### src/rtl/sram_arbiter_if.sv
// Requester-side bundle for sram_arbiter: three packed request ports plus shared
// grant/read-return signals. Port i occupies slice i of every packed vector.
interface sram_arbiter_if #(
  parameter int ADDR_W = 18,
  parameter int DATA_W = 16
);
  logic [2:0]          req;
  logic [2:0]          req_we;
  logic [3*ADDR_W-1:0] req_addr;
  logic [3*DATA_W-1:0] req_wdata;
  logic [5:0]          req_be;
  logic                lock0;
  logic [2:0]          gnt;
  logic [2:0]          rvalid;
  logic [DATA_W-1:0]   rdata;

  modport master (
    output req, req_we, req_addr, req_wdata, req_be, lock0,
    input  gnt, rvalid, rdata
  );

  modport slave (
    input  req, req_we, req_addr, req_wdata, req_be, lock0,
    output gnt, rvalid, rdata
  );
endinterface

### src/rtl/sram_arbiter.sv
// Three-port arbiter owning an external async SRAM: pipelined single-cycle reads,
// three-cycle setup/pulse/hold writes, port 0 on top with a bounded run, ports 1/2 round-robin.
module sram_arbiter #(
  parameter int ADDR_W     = 18,
  parameter int DATA_W     = 16,
  parameter int P0_MAX_RUN = 64
) (
  input  logic              clk,
  input  logic              reset,
  sram_arbiter_if.slave     bus,
  output logic              busy,
  output logic [ADDR_W-1:0] ram_addr,
  input  logic [DATA_W-1:0] ram_din,
  output logic [DATA_W-1:0] ram_dout,
  output logic              ram_ce,
  output logic              ram_oe,
  output logic              ram_we,
  output logic              ram_lb,
  output logic              ram_hb
);

  typedef enum logic [2:0] {
    IDLE,
    READ,
    WR_SETUP,
    WR_PULSE,
    WR_HOLD
  } stateType;

  // One spare bit so the saturating counter can always sit at or above the limit.
  localparam int              RUN_W     = $clog2(P0_MAX_RUN + 2);
  localparam logic [RUN_W-1:0] RUN_LIMIT = RUN_W'(P0_MAX_RUN);

  stateType          state;
  logic [RUN_W-1:0]  runCount;
  logic              rrPtr;      // 0: port 1 preferred next, 1: port 2 preferred next
  logic [1:0]        curPort;

  logic              runLimited;
  logic              winValid;
  logic [1:0]        winPort;
  logic              selWe;
  logic [ADDR_W-1:0] selAddr;
  logic [DATA_W-1:0] selData;
  logic [1:0]        selBe;

  function automatic logic [2:0] portOneHot(input logic [1:0] p);
    case (p)
      2'd1:    return 3'b010;
      2'd2:    return 3'b100;
      default: return 3'b001;
    endcase
  endfunction

  assign runLimited = (P0_MAX_RUN != 0) && (runCount >= RUN_LIMIT) &&
                      (bus.req[1] | bus.req[2]) && !bus.lock0;

  assign busy = (state != IDLE);

  always_comb begin
    // NOTE: every output of this block gets a value before any branch, so no latch is inferred.
    winValid = 1'b0;
    winPort  = 2'd0;
    if (bus.req[0] && !runLimited) begin
      winValid = 1'b1;
      winPort  = 2'd0;
    end else if (!bus.lock0 && (bus.req[1] | bus.req[2])) begin
      winValid = 1'b1;
      if (!rrPtr) winPort = bus.req[1] ? 2'd1 : 2'd2;
      else        winPort = bus.req[2] ? 2'd2 : 2'd1;
    end
  end

  always_comb begin
    selWe   = 1'b0;
    selAddr = '0;
    selData = '0;
    selBe   = 2'b00;
    case (winPort)
      2'd1: begin
        selWe   = bus.req_we[1];
        selAddr = bus.req_addr[ADDR_W +: ADDR_W];
        selData = bus.req_wdata[DATA_W +: DATA_W];
        selBe   = bus.req_be[3:2];
      end
      2'd2: begin
        selWe   = bus.req_we[2];
        selAddr = bus.req_addr[2*ADDR_W +: ADDR_W];
        selData = bus.req_wdata[2*DATA_W +: DATA_W];
        selBe   = bus.req_be[5:4];
      end
      default: begin
        selWe   = bus.req_we[0];
        selAddr = bus.req_addr[0 +: ADDR_W];
        selData = bus.req_wdata[0 +: DATA_W];
        selBe   = bus.req_be[1:0];
      end
    endcase
  end

  // NOTE: all state here uses non-blocking assignments so every register samples pre-edge values.
  always_ff @(posedge clk or posedge reset) begin
    if (reset) begin
      state      <= IDLE;
      runCount   <= '0;
      rrPtr      <= 1'b0;
      curPort    <= 2'd0;
      bus.gnt    <= 3'b000;
      bus.rvalid <= 3'b000;
      bus.rdata  <= '0;
      ram_addr   <= '0;
      ram_dout   <= '0;
      ram_ce     <= 1'b0;
      ram_oe     <= 1'b0;
      ram_we     <= 1'b0;
      ram_lb     <= 1'b1;
      ram_hb     <= 1'b1;
    end else begin
      bus.gnt    <= 3'b000;
      bus.rvalid <= 3'b000;

      if (state == READ) begin
        bus.rdata  <= ram_din;
        bus.rvalid <= portOneHot(curPort);
      end

      case (state)
        WR_SETUP: begin
          ram_we <= 1'b1;
          state  <= WR_PULSE;
        end
        WR_PULSE: begin
          ram_we <= 1'b0;
          state  <= WR_HOLD;
        end
        default: begin
          if (winValid) begin
            bus.gnt  <= portOneHot(winPort);
            curPort  <= winPort;
            ram_addr <= selAddr;
            ram_ce   <= 1'b1;
            ram_we   <= 1'b0;
            if (selWe) begin
              ram_dout <= selData;
              ram_oe   <= 1'b0;
              ram_hb   <= selBe[1];
              ram_lb   <= selBe[0];
              state    <= WR_SETUP;
            end else begin
              ram_oe   <= 1'b1;
              ram_hb   <= 1'b1;
              ram_lb   <= 1'b1;
              state    <= READ;
            end
            if (winPort == 2'd0) begin
              if (runCount != '1) runCount <= runCount + 1'b1;
            end else begin
              runCount <= '0;
              rrPtr    <= (winPort == 2'd1);
            end
          end else begin
            state  <= IDLE;
            ram_ce <= 1'b0;
            ram_oe <= 1'b0;
            ram_we <= 1'b0;
            ram_lb <= 1'b1;
            ram_hb <= 1'b1;
          end
        end
      endcase
    end
  end

endmodule
### src/flat_wrapper.sv
// flat-port wrapper written by rule: the top's interface ports become plain ports
module sram_arbiter_flat 
#(
  parameter int ADDR_W     = 18,
  parameter int DATA_W     = 16,
  parameter int P0_MAX_RUN = 64
)
  (clk, reset, busy, ram_addr, ram_din, ram_dout, ram_ce, ram_oe, ram_we, ram_lb, ram_hb, bus_req, bus_req_we, bus_req_addr, bus_req_wdata, bus_req_be, bus_lock0, bus_gnt, bus_rvalid, bus_rdata);
  sram_arbiter_if #(.ADDR_W(ADDR_W), .DATA_W(DATA_W)) bus_i ();
  input  logic clk;
  input  logic reset;
  output logic busy;
  output logic [ADDR_W-1:0] ram_addr;
  input  logic [DATA_W-1:0] ram_din;
  output logic [DATA_W-1:0] ram_dout;
  output logic ram_ce;
  output logic ram_oe;
  output logic ram_we;
  output logic ram_lb;
  output logic ram_hb;
  input wire logic [$bits(bus_i.req)-1:0] bus_req;
  input wire logic [$bits(bus_i.req_we)-1:0] bus_req_we;
  input wire logic [$bits(bus_i.req_addr)-1:0] bus_req_addr;
  input wire logic [$bits(bus_i.req_wdata)-1:0] bus_req_wdata;
  input wire logic [$bits(bus_i.req_be)-1:0] bus_req_be;
  input wire logic [$bits(bus_i.lock0)-1:0] bus_lock0;
  output wire logic [$bits(bus_i.gnt)-1:0] bus_gnt;
  output wire logic [$bits(bus_i.rvalid)-1:0] bus_rvalid;
  output wire logic [$bits(bus_i.rdata)-1:0] bus_rdata;
  assign bus_i.req = bus_req;
  assign bus_i.req_we = bus_req_we;
  assign bus_i.req_addr = bus_req_addr;
  assign bus_i.req_wdata = bus_req_wdata;
  assign bus_i.req_be = bus_req_be;
  assign bus_i.lock0 = bus_lock0;
  assign bus_gnt = bus_i.gnt;
  assign bus_rvalid = bus_i.rvalid;
  assign bus_rdata = bus_i.rdata;
  sram_arbiter #(.ADDR_W(ADDR_W), .DATA_W(DATA_W), .P0_MAX_RUN(P0_MAX_RUN)) u_core (.clk(clk), .reset(reset), .bus(bus_i), .busy(busy), .ram_addr(ram_addr), .ram_din(ram_din), .ram_dout(ram_dout), .ram_ce(ram_ce), .ram_oe(ram_oe), .ram_we(ram_we), .ram_lb(ram_lb), .ram_hb(ram_hb));
endmodule
### config.mk
export PLATFORM = asap7
export DESIGN_NAME = sram_arbiter_flat
export DESIGN_NICKNAME = d
export VERILOG_FILES = /design/src/rtl/sram_arbiter_if.sv /design/src/rtl/sram_arbiter.sv /design/src/flat_wrapper.sv
export SDC_FILE = /design/constraint.sdc
export NUM_CORES = 1
export LEC_CHECK = 0
export ABC_AREA = 1
export BUFFER_PORTS_ARGS = -buffer_cell BUFx2_ASAP7_75t_R
export CORE_ASPECT_RATIO = 1.4
export CORE_MARGIN = 0.75
export CORE_UTILIZATION = 42
export CORNER = BC
export CTS_BUF_LIST = BUFx4_ASAP7_75t_R
export CTS_CLUSTER_SIZE = 24
export DETAILED_ROUTE_END_ITERATION = 6
export GPL_ROUTABILITY_DRIVEN = 0
export PLACE_DENSITY = 0.76
export SYNTH_ARGS = -nofsm -noshare
export SYNTH_HDL_FRONTEND = slang
export SYNTH_SLANG_ARGS = --single-unit
### constraint.sdc
# times in ps, capacitances in fF
create_clock -name clk -period 330 [get_ports clk]
set_clock_uncertainty 10 [all_clocks]
set_input_delay 33 -clock clk [delete_from_list [all_inputs] [get_ports clk]]
set_output_delay 33 -clock clk [all_outputs]
set_load 2 [all_outputs]
==> flow_metrics.py, run 1 <==
metrics = {
    "run_status": {
        "status": "completed",
    },
    "sta": {
        "fin_crit_sh_pct": 80.2,
        "grt_setup_unrepaired": "no",
        "max_slew_margin_pct": 57.2,
        "setup_violations": 0,
        "tightest_slew_ps": 137,
        "final_hold_viol_count": 0,
        "fmax_mhz": 3780,
        "drv_slew": 0,
        "tns_ps": 0,
        "layout_min_cycle_time_ps": 265,
    },
    "clock_network": {
        "h-tree-depth": 3,
        "cts_buffers": 9,
        "clkLatencyLatePin_ps": 47,
        "ctsResizeCount": 0,
        "cts_sinks": 74,
        "tritoncts": "done",
        "clock_path_buffers": 2,
        "clockRootBuffer": "BUFx4",
        "clkSlewWorstSetupHoldPaths_ps": 18,
    },
    "critical_path": {
        "path_cells": "INVx1 > NAND2x1 > NAND2x2 > BUFx3 > AOI21x1 > AOI22x1 > BUFx2",
        "critPathKind": "reg2reg",
        "startpoint_type": "flip-flop",
        "crit_arrival_ps": 288,
        "worstReg2RegEnd": "u_core.ram_addr[4]",
        "cpPeakStageDelay_ps": 50,
        "r2r_start": "u_core.state[1]",
        "rrSetupSlack_ps": 65,
        "slowest_stage": "DFFASRHQNx1",
        "cp_max_fo": 38,
        "endpoint_kind": "flip-flop",
        "worstRegToRegCells": 7,
        "worstPathRequired_ps": 354,
    },
    "hold_path": {
        "min_path_type": "in2reg",
        "hold_path_depth": 4,
        "whs_endpoint": "u_core.ram_addr[5]",
        "timing.hold.worst.start": "bus_req_addr[23]",
    },
    "synthesis": {
        "synth_comb_area_leader": "simple AND/OR/NAND/NOR gates",
        "synth.yosys.seq_area_share_pct": 43.2,
        "ys_ff_latch": 74,
        "synth_top_area_share_pct": 43.2,
        "yosysTopAreaCell": "DFFASRHQNx1",
        "synth_area_leaders": "DFFASRHQNx1 43%, NAND2x1 13%, NAND3x1 8.2%, AOI22x1 7.2%, INVx1 5.7%",
        "synthDistinctLibCells": 26,
        "synth_cells": 465,
        "synth_fa_ha_area_share_pct": 0,
        "syn_area_um2": 64.9,
        "ys_warn_count": 1,
        "synth-simple-area-share_pct": 28.8,
        "synthXorXnorAreaFrac_pct": 0.989,
        "syn_avg_cell_area_um2": 0.140,
        "synth_compound_area_share_pct": 18.6,
    },
    "power_and_ir_drop": {
        "sw_frac_of_total_pct": 41.7,
        "netSwitchingPower_uw": 746,
        "p_per_area_nw_per_um2": 19100,
        "p_int_mw": 1.04,
        "peakVddDrop_mv": 6.25,
        "p_seq_share_pct": 35.5,
        "p_leak_nw": 45.2,
        "p_clk_share_pct": 10.7,
        "power_frac_comb_pct": 53.8,
    },
    "global_route": {
        "m2_usage_pct": 18.9,
        "first_global_vias": 5698,
        "gr-total-overflow": 0,
        "grt_busiest_layer": "M3",
        "grtUsagem4_pct": 3.11,
        "grt_use_total_pct": 9.99,
        "grt_pass1_wl_um": 2560,
        "grtUsagem3_pct": 22.5,
        "grt_max_degree": 43,
    },
    "route": {
        "ant_nets": 0,
        "routed-via-count": 5494,
        "routed_wl_um": 1560,
        "drt-initial-drc-count": 126,
        "wl_per_cell_um": 1.64,
        "vias_per_cell": 5.78,
        "drc_errors": 0,
        "first_pass_iters": 3,
    },
    "floorplan": {
        "start_util_pct": 42.5,
        "dieWidth_um": 12.0,
        "coreArea_um2": 153,
        "die-area_um2": 195,
        "design.portCount": 195,
        "rows": 54,
        "fp.dieH_um": 16.2,
    },
    "final_layout": {
        "nets": 971,
        "layout_commonest_cell": "BUFx2",
        "fin_util_pct": 61.3,
        "fillCellCount": 765,
        "synthToLayoutAreaGrowth_pct": 44.4,
        "drive_gt1_share_pct": 41.6,
        "num_antenna_cells": 0,
        "final_cell_mix": "301 x BUFx2, 93 x NAND2x1, 83 x INVx1, 74 x DFFASRHQNx1, 74 x TIEHIx1",
        "final_cells": 950,
    },
    "placed_design": {
        "io_buffers": 194,
        "place_hpwl_um": 1170,
        "dp.cells": 828,
    },
    "run": {
        "maxCapViolCount": 0,
    },
}
## power groups by stage
| stage | registers, mW | clock network, mW | logic [mW] |
|---|---|---|---|
| 2_1_floorplan | 0.634 | 0 | 0.648 |
| 3_3_place_gp | 0.640 | 0 | 0.878 |
| 3_5_place_dp | 0.643 | 0 | 0.894 |
| 4_1_cts | 0.635 | 0.195 | 0.962 |
| 5_1_grt | 0.642 | 0.204 | 1.01 |
| 6_report | 0.635 | 0.191 | 0.963 |
## what timing repair did
item,CTS,global route
hold endpoints to repair,64,3
hold buffers,104,3
setup buffers,0,0
## worst max path at each step
| stage | start | end | slack (ps) | cells past startpoint |
|---|---|---|---|---|
| after CTS | u_core.state[1] | u_core.ram_addr[4] | 76 | 7 |
| after floorplan | reset | u_core.ram_hb | 91 | 1 |
| after detailed placement | u_core.state[1] | u_core.ram_addr[16] | 85 | 7 |
| after global routing | u_core.state[1] | u_core.ram_addr[1] | 61 | 7 |
| after global placement | u_core.state[1] | u_core.ram_addr[16] | 91 | 7 |
| final | u_core.state[1] | u_core.ram_addr[4] | 65 | 7 |
## state kept, by name, summed over array words and instances (netlist names)
name               count
u_core.ram_addr       18
u_core.bus.rdata      16
u_core.ram_dout       16
u_core.runCount        7
u_core.bus.gnt         3
u_core.bus.rvalid      3
u_core.state           3
u_core.curPort         2
u_core.ram_ce          1
u_core.ram_hb          1
u_core.ram_lb          1
u_core.ram_oe          1
u_core.ram_we          1
u_core.rrPtr           1
## synthesized netlist by cell type
cell type,count
AND2x2,5
AND3x1,8
AND4x1,1
AO21x1,25
AO22x1,2
AOI211x1,3
AOI21x1,23
AOI22x1,32
BUFx2,19
BUFx3,2
BUFx6f,1
DFFASRHQNx1,74
INVx1,84
INVx2,1
NAND2x1,93
NAND2x2,9
NAND3x1,33
NOR2x1,28
NOR2x2,1
OA21x2,3
OAI21x1,11
OAI22x1,1
OR3x1,1
TIEHIx1,1
XNOR2x2,1
XOR2x2,3
## cell families (layout without fill, tap and decap cells)
logic type	count (synthesis)	after routing
AND/OR/NAND/NOR	179	179
buffers and inverters	107	411
other	1	74
flip-flops	74	74
XOR/XNOR	4	4
AO/OA/AOI/OAI	100	100
## critical path: cells and delay by family (launching register included)
family                 cells  cell delay, ps
buffers and inverters      3              77
and+or+nand+nor            2              53
DFF                        1              50
AOI/OAI and AO/OA          2              35
## cell type report
| cell class | count | area (um2) | share of cell area, % |
|---|---|---|---|
| Clock buffer | 9 | 0.919 | 0.980 |
| Clock inverter | 6 | 0.423 | 0.451 |
| Inverter | 85 | 3.75 | 4.00 |
| Multi-Input combinational cell | 283 | 31.4 | 33.5 |
| Sequential cell | 74 | 28.1 | 29.9 |
| Tap cell | 108 | 3.15 | 3.36 |
| Tie cell | 74 | 3.24 | 3.45 |
| Timing Repair Buffer | 311 | 22.8 | 24.4 |
## routing by layer
layer  wire (um)  part of all wire [%]  vias up
M5            91                   5.8        0
M2           489                    31     2887
M7             0                     0        -
M1             -                     -     2143
M3           831                    53      351
M6             0                     0        0
M4           147                   9.4      113
## metrics by stage
stage / setup slack [ps] / power [mW] / hold WS [ps] / instance area [um2]
2_1_floorplan: 91.1 / 1.28 / 24.4 / 68.1
3_3_place_gp: 91.2 / 1.52 / 29.3 / 84.6
3_5_place_dp: 84.8 / 1.54 / 29.2 / 84.6
4_1_cts: 75.6 / 1.79 / 0.0795 / 93.5
5_1_grt: 61.4 / 1.86 / 0.0755 / 93.7
6_report: 65.5 / 1.79 / 1.96 / 93.7
Power figures use the tool's default switching activity.
==> run 2: changes to the inputs <==
--- a/config.mk
+++ b/config.mk
@@ -15,7 +15,7 @@
 export CTS_CLUSTER_SIZE = 24
 export DETAILED_ROUTE_END_ITERATION = 6
 export GPL_ROUTABILITY_DRIVEN = 0
-export PLACE_DENSITY = 0.76
+export PLACE_DENSITY = 0.79
 export SYNTH_ARGS = -nofsm -noshare
 export SYNTH_HDL_FRONTEND = slang
 export SYNTH_SLANG_ARGS = --single-unit
==> constraint.sdc (replaced) <==
# times in ps, capacitances in fF
create_clock -name clk -period 216 [get_ports clk]
set_clock_uncertainty 10 [all_clocks]
set_input_delay 21.6 -clock clk [delete_from_list [all_inputs] [get_ports clk]]
set_output_delay 21.6 -clock clk [all_outputs]
set_load 2 [all_outputs]
==> run 2 against run 1 <==
  * The flow now finishes with violations (negative hold slack)
  * Clock-buffer cell count unchanged
  * Maximum frequency increased by 23%
  * Hold slack got worse by 2.5 ps
  * Largest cell class is now non-clock buffers
  * Critical endpoint is now u_core.ram_dout[1]
  * Register-to-register slack got worse by 64 ps
==> flow_metrics.py, run 2 (synthesis gave the netlist of run 1 again) <==
metrics = {
    "placed_design": {
        "dp.cells": 839,
        "io_buffers": 194,
        "placed_area_um2": 86.0,
        "place_hpwl_um": 1170,
    },
    "critical_path": {
        "worstReg2RegEnd": "u_core.ram_dout[1]",
        "endpoint_kind": "flip-flop",
        "worstPathRequired_ps": 249,
        "crit_arrival_ps": 248,
        "r2r_start": "u_core.rrPtr",
        "startpoint_type": "flip-flop",
        "cp_max_fo": 18,
        "rrSetupSlack_ps": 1,
        "worstRegToRegCells": 9,
        "critPathKind": "reg2reg",
        "crit_top_cell": "NAND2x1",
        "path_cells": "INVx1 > AOI211x1 > NAND2x1 > INVx2 > NAND2x1 > AOI21x1 > BUFx10 > NAND2x2 > NAND2x1",
        "slowest_stage": "DFFASRHQNx1",
        "cpPeakStageDelay_ps": 50,
    },
    "clock_network": {
        "h-tree-depth": 3,
        "clock_path_buffers": 2,
        "clkSlewWorstSetupHoldPaths_ps": 17,
        "tritoncts": "done",
        "clkLatencyLatePin_ps": 47,
        "cts_sinks": 74,
        "clockRootBuffer": "BUFx4",
        "cts_buffers": 9,
    },
    "final_layout": {
        "synthToLayoutAreaGrowth_pct": 60.4,
        "drive_gt1_share_pct": 49.5,
        "finalInstanceArea_um2": 104,
        "register_area_um2": 28.1,
        "layout_commonest_cell": "BUFx2",
        "largest_reg_flops": 18,
        "fillCellCount": 669,
        "final_cell_mix": "414 x BUFx2, 92 x NAND2x1, 82 x INVx1, 74 x DFFASRHQNx1, 74 x TIEHIx1",
        "largestRegisters": "u_core.ram_addr x18, u_core.bus.rdata x16, u_core.ram_dout x16",
        "multiInputGateArea_um2": 31.4,
        "largest_register": "u_core.ram_addr",
        "final_cells": 1078,
        "num_antenna_cells": 0,
        "nets": 1098,
    },
    "floorplan": {
        "dieWidth_um": 12.0,
        "die-area_um2": 195,
        "fp.dieH_um": 16.2,
        "start_util_pct": 42.5,
        "coreArea_um2": 153,
        "design.portCount": 195,
        "rows": 54,
    },
    "hold_path": {
        "whs_endpoint": "u_core.ram_dout[11]",
        "timing.hold.worst.start": "bus_req_wdata[27]",
        "min_path_type": "in2reg",
        "hold_path_depth": 5,
    },
    "power_and_ir_drop": {
        "peakVddDrop_mv": 12.7,
        "p_per_area_nw_per_um2": 27700,
        "p_leak_nw": 52.3,
        "power_mw": 2.89,
    },
    "global_route": {
        "grt_use_total_pct": 10.7,
        "grt_max_degree": 28,
        "gr-total-overflow": 0,
        "first_global_vias": 6251,
        "grt_pass1_wl_um": 2770,
    },
    "sta": {
        "max_slew_margin_pct": 78.3,
        "layout_min_cycle_time_ps": 215,
        "drv_slew": 0,
        "holdWs_ps": -0.533,
        "tightest_slew_ps": 69.6,
        "final_hold_viol_count": 1,
        "fin_crit_sh_pct": 99.4,
        "fmax_mhz": 4660,
        "setup_violations": 0,
    },
    "route": {
        "drc_errors": 0,
        "first_pass_iters": 4,
        "routed-via-count": 6242,
        "drt-initial-drc-count": 86,
        "ant_nets": 0,
        "routed_wl_um": 1810,
        "wl_per_cell_um": 1.68,
        "vias_per_cell": 5.79,
    },
    "run": {
        "maxCapViolCount": 0,
    },
    "run_status": {
        "status": "finished, violations left",
        "violations": "negative hold slack",
    },
}
==> run 2: cell types whose count changed in the layout (fill, tap and decap cells not counted), sizes merged <==
cell  previous run  this run
INV             91        92
BUF            320       447
==> run 2: cell type report <==
| class | count | share of cell area (%) |
|---|---|---|
| repair buffers | 438 | 31.7 |
| well taps | 108 | 3.03 |
| flip-flops and latches | 74 | 27.0 |
| inverters | 85 | 3.61 |
| clock buffers | 9 | 0.882 |
| tie cells | 74 | 3.11 |
| clock inverters | 7 | 0.518 |
| multi-input cells | 283 | 30.2 |
==> run 2: critical path, delay by kind of cell (launching register included) <==
kind / cells / cell delay (ps)
AOI/OAI and AO/OA: 2 / 33
and+or+nand+nor: 4 / 57
DFF: 1 / 50
buffers and inverters: 3 / 44
==> run 2: how the worst max path moves through the flow <==
stage                  startpoint                  end  slack (ps)  cells after the start
2_1_floorplan  u_core.runCount[6]        u_core.ram_hb          -9                      7
3_3_place_gp            bus_lock0   u_core.ram_dout[0]          12                     10
3_5_place_dp            bus_lock0   u_core.ram_dout[3]          10                     10
4_1_cts              u_core.rrPtr  u_core.ram_addr[11]           2                      9
5_1_grt              u_core.rrPtr   u_core.ram_dout[1]          -5                      9
6_report             u_core.rrPtr   u_core.ram_dout[1]           1                      9
==> run 2: repair_timing <==
item                                    in CTS  in global routing
endpoints found under the setup margin       0                  9
hold buffers                               172                 48
setup buffers                                0                  3
gates resized for setup                      0                  9
endpoints found under the hold margin       73                 39
==> run 2: routing by layer <==
layer,wire length [um],part of all wire (%),global-route usage (%),vias to the layer above
M5,105,5.8,4.22,0
M3,967,54,24.5,444
M7,0,0,0,-
M6,0,0,0,0
M1,-,-,-,2398
M2,558,31,20.4,3273
M4,176,9.7,2.88,127
==> run 2: per-stage QoR <==
| stage | utilization (%) | setup TNS, ps | setup slack (ps) |
|---|---|---|---|
| after global placement | 56.3 | 0 | 11.6 |
| after global routing | 68.1 | -22.4 | -4.59 |
| final | 68.1 | 0 | 1.24 |
| after detailed placement | 56.3 | 0 | 10.1 |
| after floorplan | - | -86.4 | -9.16 |
| after CTS | 65.5 | 0 | 1.71 |
==> run 2: where the power goes <==
part | total (mW) | internal (mW) | switching, mW
Clock | 0.311 | 0.117 | 0.194
Combinational | 1.61 | 0.747 | 0.862
Sequential | 0.968 | 0.821 | 0.147
Total | 2.89 | 1.69 | 1.20
==> run 3: changes to the inputs <==
--- a/config.mk
+++ b/config.mk
@@ -7,6 +7,7 @@
 export LEC_CHECK = 0
 export ABC_AREA = 1
 export BUFFER_PORTS_ARGS = -buffer_cell BUFx2_ASAP7_75t_R
+export CAP_MARGIN = 25
 export CORE_ASPECT_RATIO = 1.4
 export CORE_MARGIN = 0.75
 export CORE_UTILIZATION = 42
@@ -15,7 +16,7 @@
 export CTS_CLUSTER_SIZE = 24
 export DETAILED_ROUTE_END_ITERATION = 6
 export GPL_ROUTABILITY_DRIVEN = 0
-export PLACE_DENSITY = 0.79
+export PLACE_DENSITY = 0.76
 export SYNTH_ARGS = -nofsm -noshare
 export SYNTH_HDL_FRONTEND = slang
 export SYNTH_SLANG_ARGS = --single-unit
==> constraint.sdc (replaced) <==
# times in ps, capacitances in fF
create_clock -name clk -period 209 [get_ports clk]
set_clock_uncertainty 10 [all_clocks]
set_input_delay 20.9 -clock clk [delete_from_list [all_inputs] [get_ports clk]]
set_output_delay 20.9 -clock clk [all_outputs]
set_load 2 [all_outputs]
==> run 3 against run 2 <==
  * The flow now finishes without violations
  * Via count grew 2.2%
  * Hold slack gained 2.3 ps
  * Die area unchanged
==> flow_metrics.py, run 3 (synthesis gave the netlist of run 1 again) <==
metrics = {
    "sta": {
        "final_hold_viol_count": 0,
        "max_slew_margin_pct": 70.0,
        "fin_crit_sh_pct": 97.1,
        "layout_min_cycle_time_ps": 203,
        "tightest_slew_ps": 96.1,
        "fmax_mhz": 4930,
        "setup_violations": 0,
        "drv_slew": 0,
        "holdWs_ps": 1.72,
        "setup_slack_ps": 6.08,
    },
    "global_route": {
        "grtUsagem3_pct": 23.5,
        "grt_pass1_wl_um": 2730,
        "gr-total-overflow": 0,
        "first_global_vias": 6144,
        "grt_busiest_layer": "M3",
        "grtUsagem4_pct": 3.23,
        "grt_use_total_pct": 10.7,
        "grt_max_degree": 57,
        "m2_usage_pct": 20.7,
    },
    "final_layout": {
        "largest_reg_flops": 18,
        "largest_register": "u_core.ram_addr",
        "fillCellCount": 686,
        "num_antenna_cells": 0,
        "largestRegisters": "u_core.ram_addr x18, u_core.bus.rdata x16, u_core.ram_dout x16",
        "layout_commonest_cell": "BUFx2",
        "synthToLayoutAreaGrowth_pct": 64.7,
        "register_area_um2": 28.1,
        "final_cell_mix": "454 x BUFx2, 92 x NAND2x1, 82 x INVx1, 74 x DFFASRHQNx1, 74 x TIEHIx1",
        "nets": 1137,
        "multiInputGateArea_um2": 31.4,
        "drive_gt1_share_pct": 51.4,
    },
    "critical_path": {
        "cp_max_fo": 11,
        "critPathKind": "reg2reg",
        "crit_arrival_ps": 225,
        "endpoint_kind": "flip-flop",
        "r2r_start": "u_core.rrPtr",
        "startpoint_type": "flip-flop",
        "worstPathRequired_ps": 231,
        "slowest_stage": "DFFASRHQNx1",
        "path_delay_family": "buffers and inverters",
        "crit_buf_inv": 4,
        "cpPeakStageDelay_ps": 50,
        "cp-startpoint": "u_core.rrPtr",
        "path_cells": "BUFx3 > AOI21x1 > INVx1 > NOR2x2 > BUFx6f > BUFx3 > AOI22x1 > AOI22x1",
    },
    "floorplan": {
        "die-area_um2": 195,
        "rows": 54,
        "start_util_pct": 42.5,
        "coreArea_um2": 153,
        "fp.dieH_um": 16.2,
        "dieWidth_um": 12.0,
        "design.portCount": 195,
    },
    "clock_network": {
        "cts_sinks": 74,
        "clkSlewWorstSetupHoldPaths_ps": 18,
        "tritoncts": "done",
        "clockRootBuffer": "BUFx4",
        "clock_path_buffers": 2,
        "h-tree-depth": 3,
        "clkLatencyLatePin_ps": 47,
        "cts_buffers": 9,
    },
    "run": {
        "maxCapViolCount": 0,
    },
    "power_and_ir_drop": {
        "peakVddDrop_mv": 13.0,
        "p_leak_nw": 54.1,
        "p_per_area_nw_per_um2": 28200,
    },
    "route": {
        "routed-via-count": 6377,
        "drc_errors": 0,
        "drt-initial-drc-count": 129,
        "routed_wl_um": 1900,
        "wl_m3_um": 1030,
        "vias_per_cell": 5.71,
        "wl_per_cell_um": 1.70,
        "ant_nets": 0,
        "wl_m2_um": 562,
        "first_pass_iters": 3,
        "wl_m4_um": 180,
    },
    "hold_path": {
        "timing.hold.worst.start": "bus_lock0",
        "min_path_type": "in2reg",
    },
    "placed_design": {
        "place_hpwl_um": 1170,
        "io_buffers": 194,
        "dp_slack_ps": 9.12,
    },
    "run_status": {
        "status": "completed",
    },
}
run 3: cell types whose count changed in the layout (fill, tap and decap cells not counted):
cell / previous run / this run
BUFx12f: 1 / 0
BUFx2: 414 / 454
BUFx3: 13 / 11
BUFx4f: 3 / 1
BUFx6f: 6 / 10
INVx2: 5 / 4
INVx3: 3 / 1
INVx4: 0 / 1
INVx5: 2 / 3
run 3: routing by layer:
| layer | part of all wire [%] | vias to the layer above |
|---|---|---|
| M3 | 54 | 456 |
| M2 | 30 | 3311 |
| M7 | 0 | - |
| M4 | 9.5 | 133 |
| M1 | - | 2475 |
| M6 | 0 | 0 |
| M5 | 6.4 | 2 |
run 3: what timing repair did:
item / 4_1_cts / 5_1_grt
hold buffers: 173 / 87
setup buffers: 0 / 2
endpoints found under the setup margin: 0 / 24
endpoints found under the hold margin: 75 / 35
gates resized for setup: 0 / 2
run 3: power breakdown:
group,internal [mW],total [mW],switching (mW)
combinational,0.787,1.69,0.898
sequential,0.848,1.00,0.154
clock,0.122,0.323,0.202
total,1.76,3.01,1.25
run 3: path summary, 6_finish.rpt:
path                                            end  cells after the start  slack [ps]
worst max register to register  u_core.ram_addr[11]                      8           6
max in group asynchronous        u_core.runCount[4]                      7         122
worst max-delay path            u_core.ram_addr[11]                      8           6
worst min-delay path              u_core.bus.gnt[1]                      4           2
worst min register to register   u_core.ram_addr[9]                      1          30
min in group asynchronous             u_core.ram_lb                      6           9
run 3: area by class of cell:
class	instances	area share [%]
tie cells	74	3.03
flip-flops and latches	74	26.2
clock inverters	6	0.491
multi-input cells	283	29.4
inverters	85	3.52
clock buffers	9	0.859
repair buffers	477	33.5
well taps	108	2.95
run 3: metrics by stage:
stage          util, %  total power [mW]  setup TNS [ps]  std cells  instance area, um2
2_1_floorplan        -              2.03            -215        538                68.3
3_3_place_gp      56.5              2.45               0        839                86.2
3_5_place_dp      56.5              2.47               0        839                86.2
4_1_cts           65.7              2.94               0       1027                 100
5_1_grt           70.0              3.12           -1.64       1116                 107
6_report          70.0              3.01               0       1116                 107
run 3: worst register-to-register path: stages (launching register included):
cell and delay (ps):
DFFASRHQNx1 50, BUFx3 19, AOI21x1 12, INVx1 13, NOR2x2 12, BUFx6f 19, BUFx3 24, AOI22x1 12
AOI22x1 17
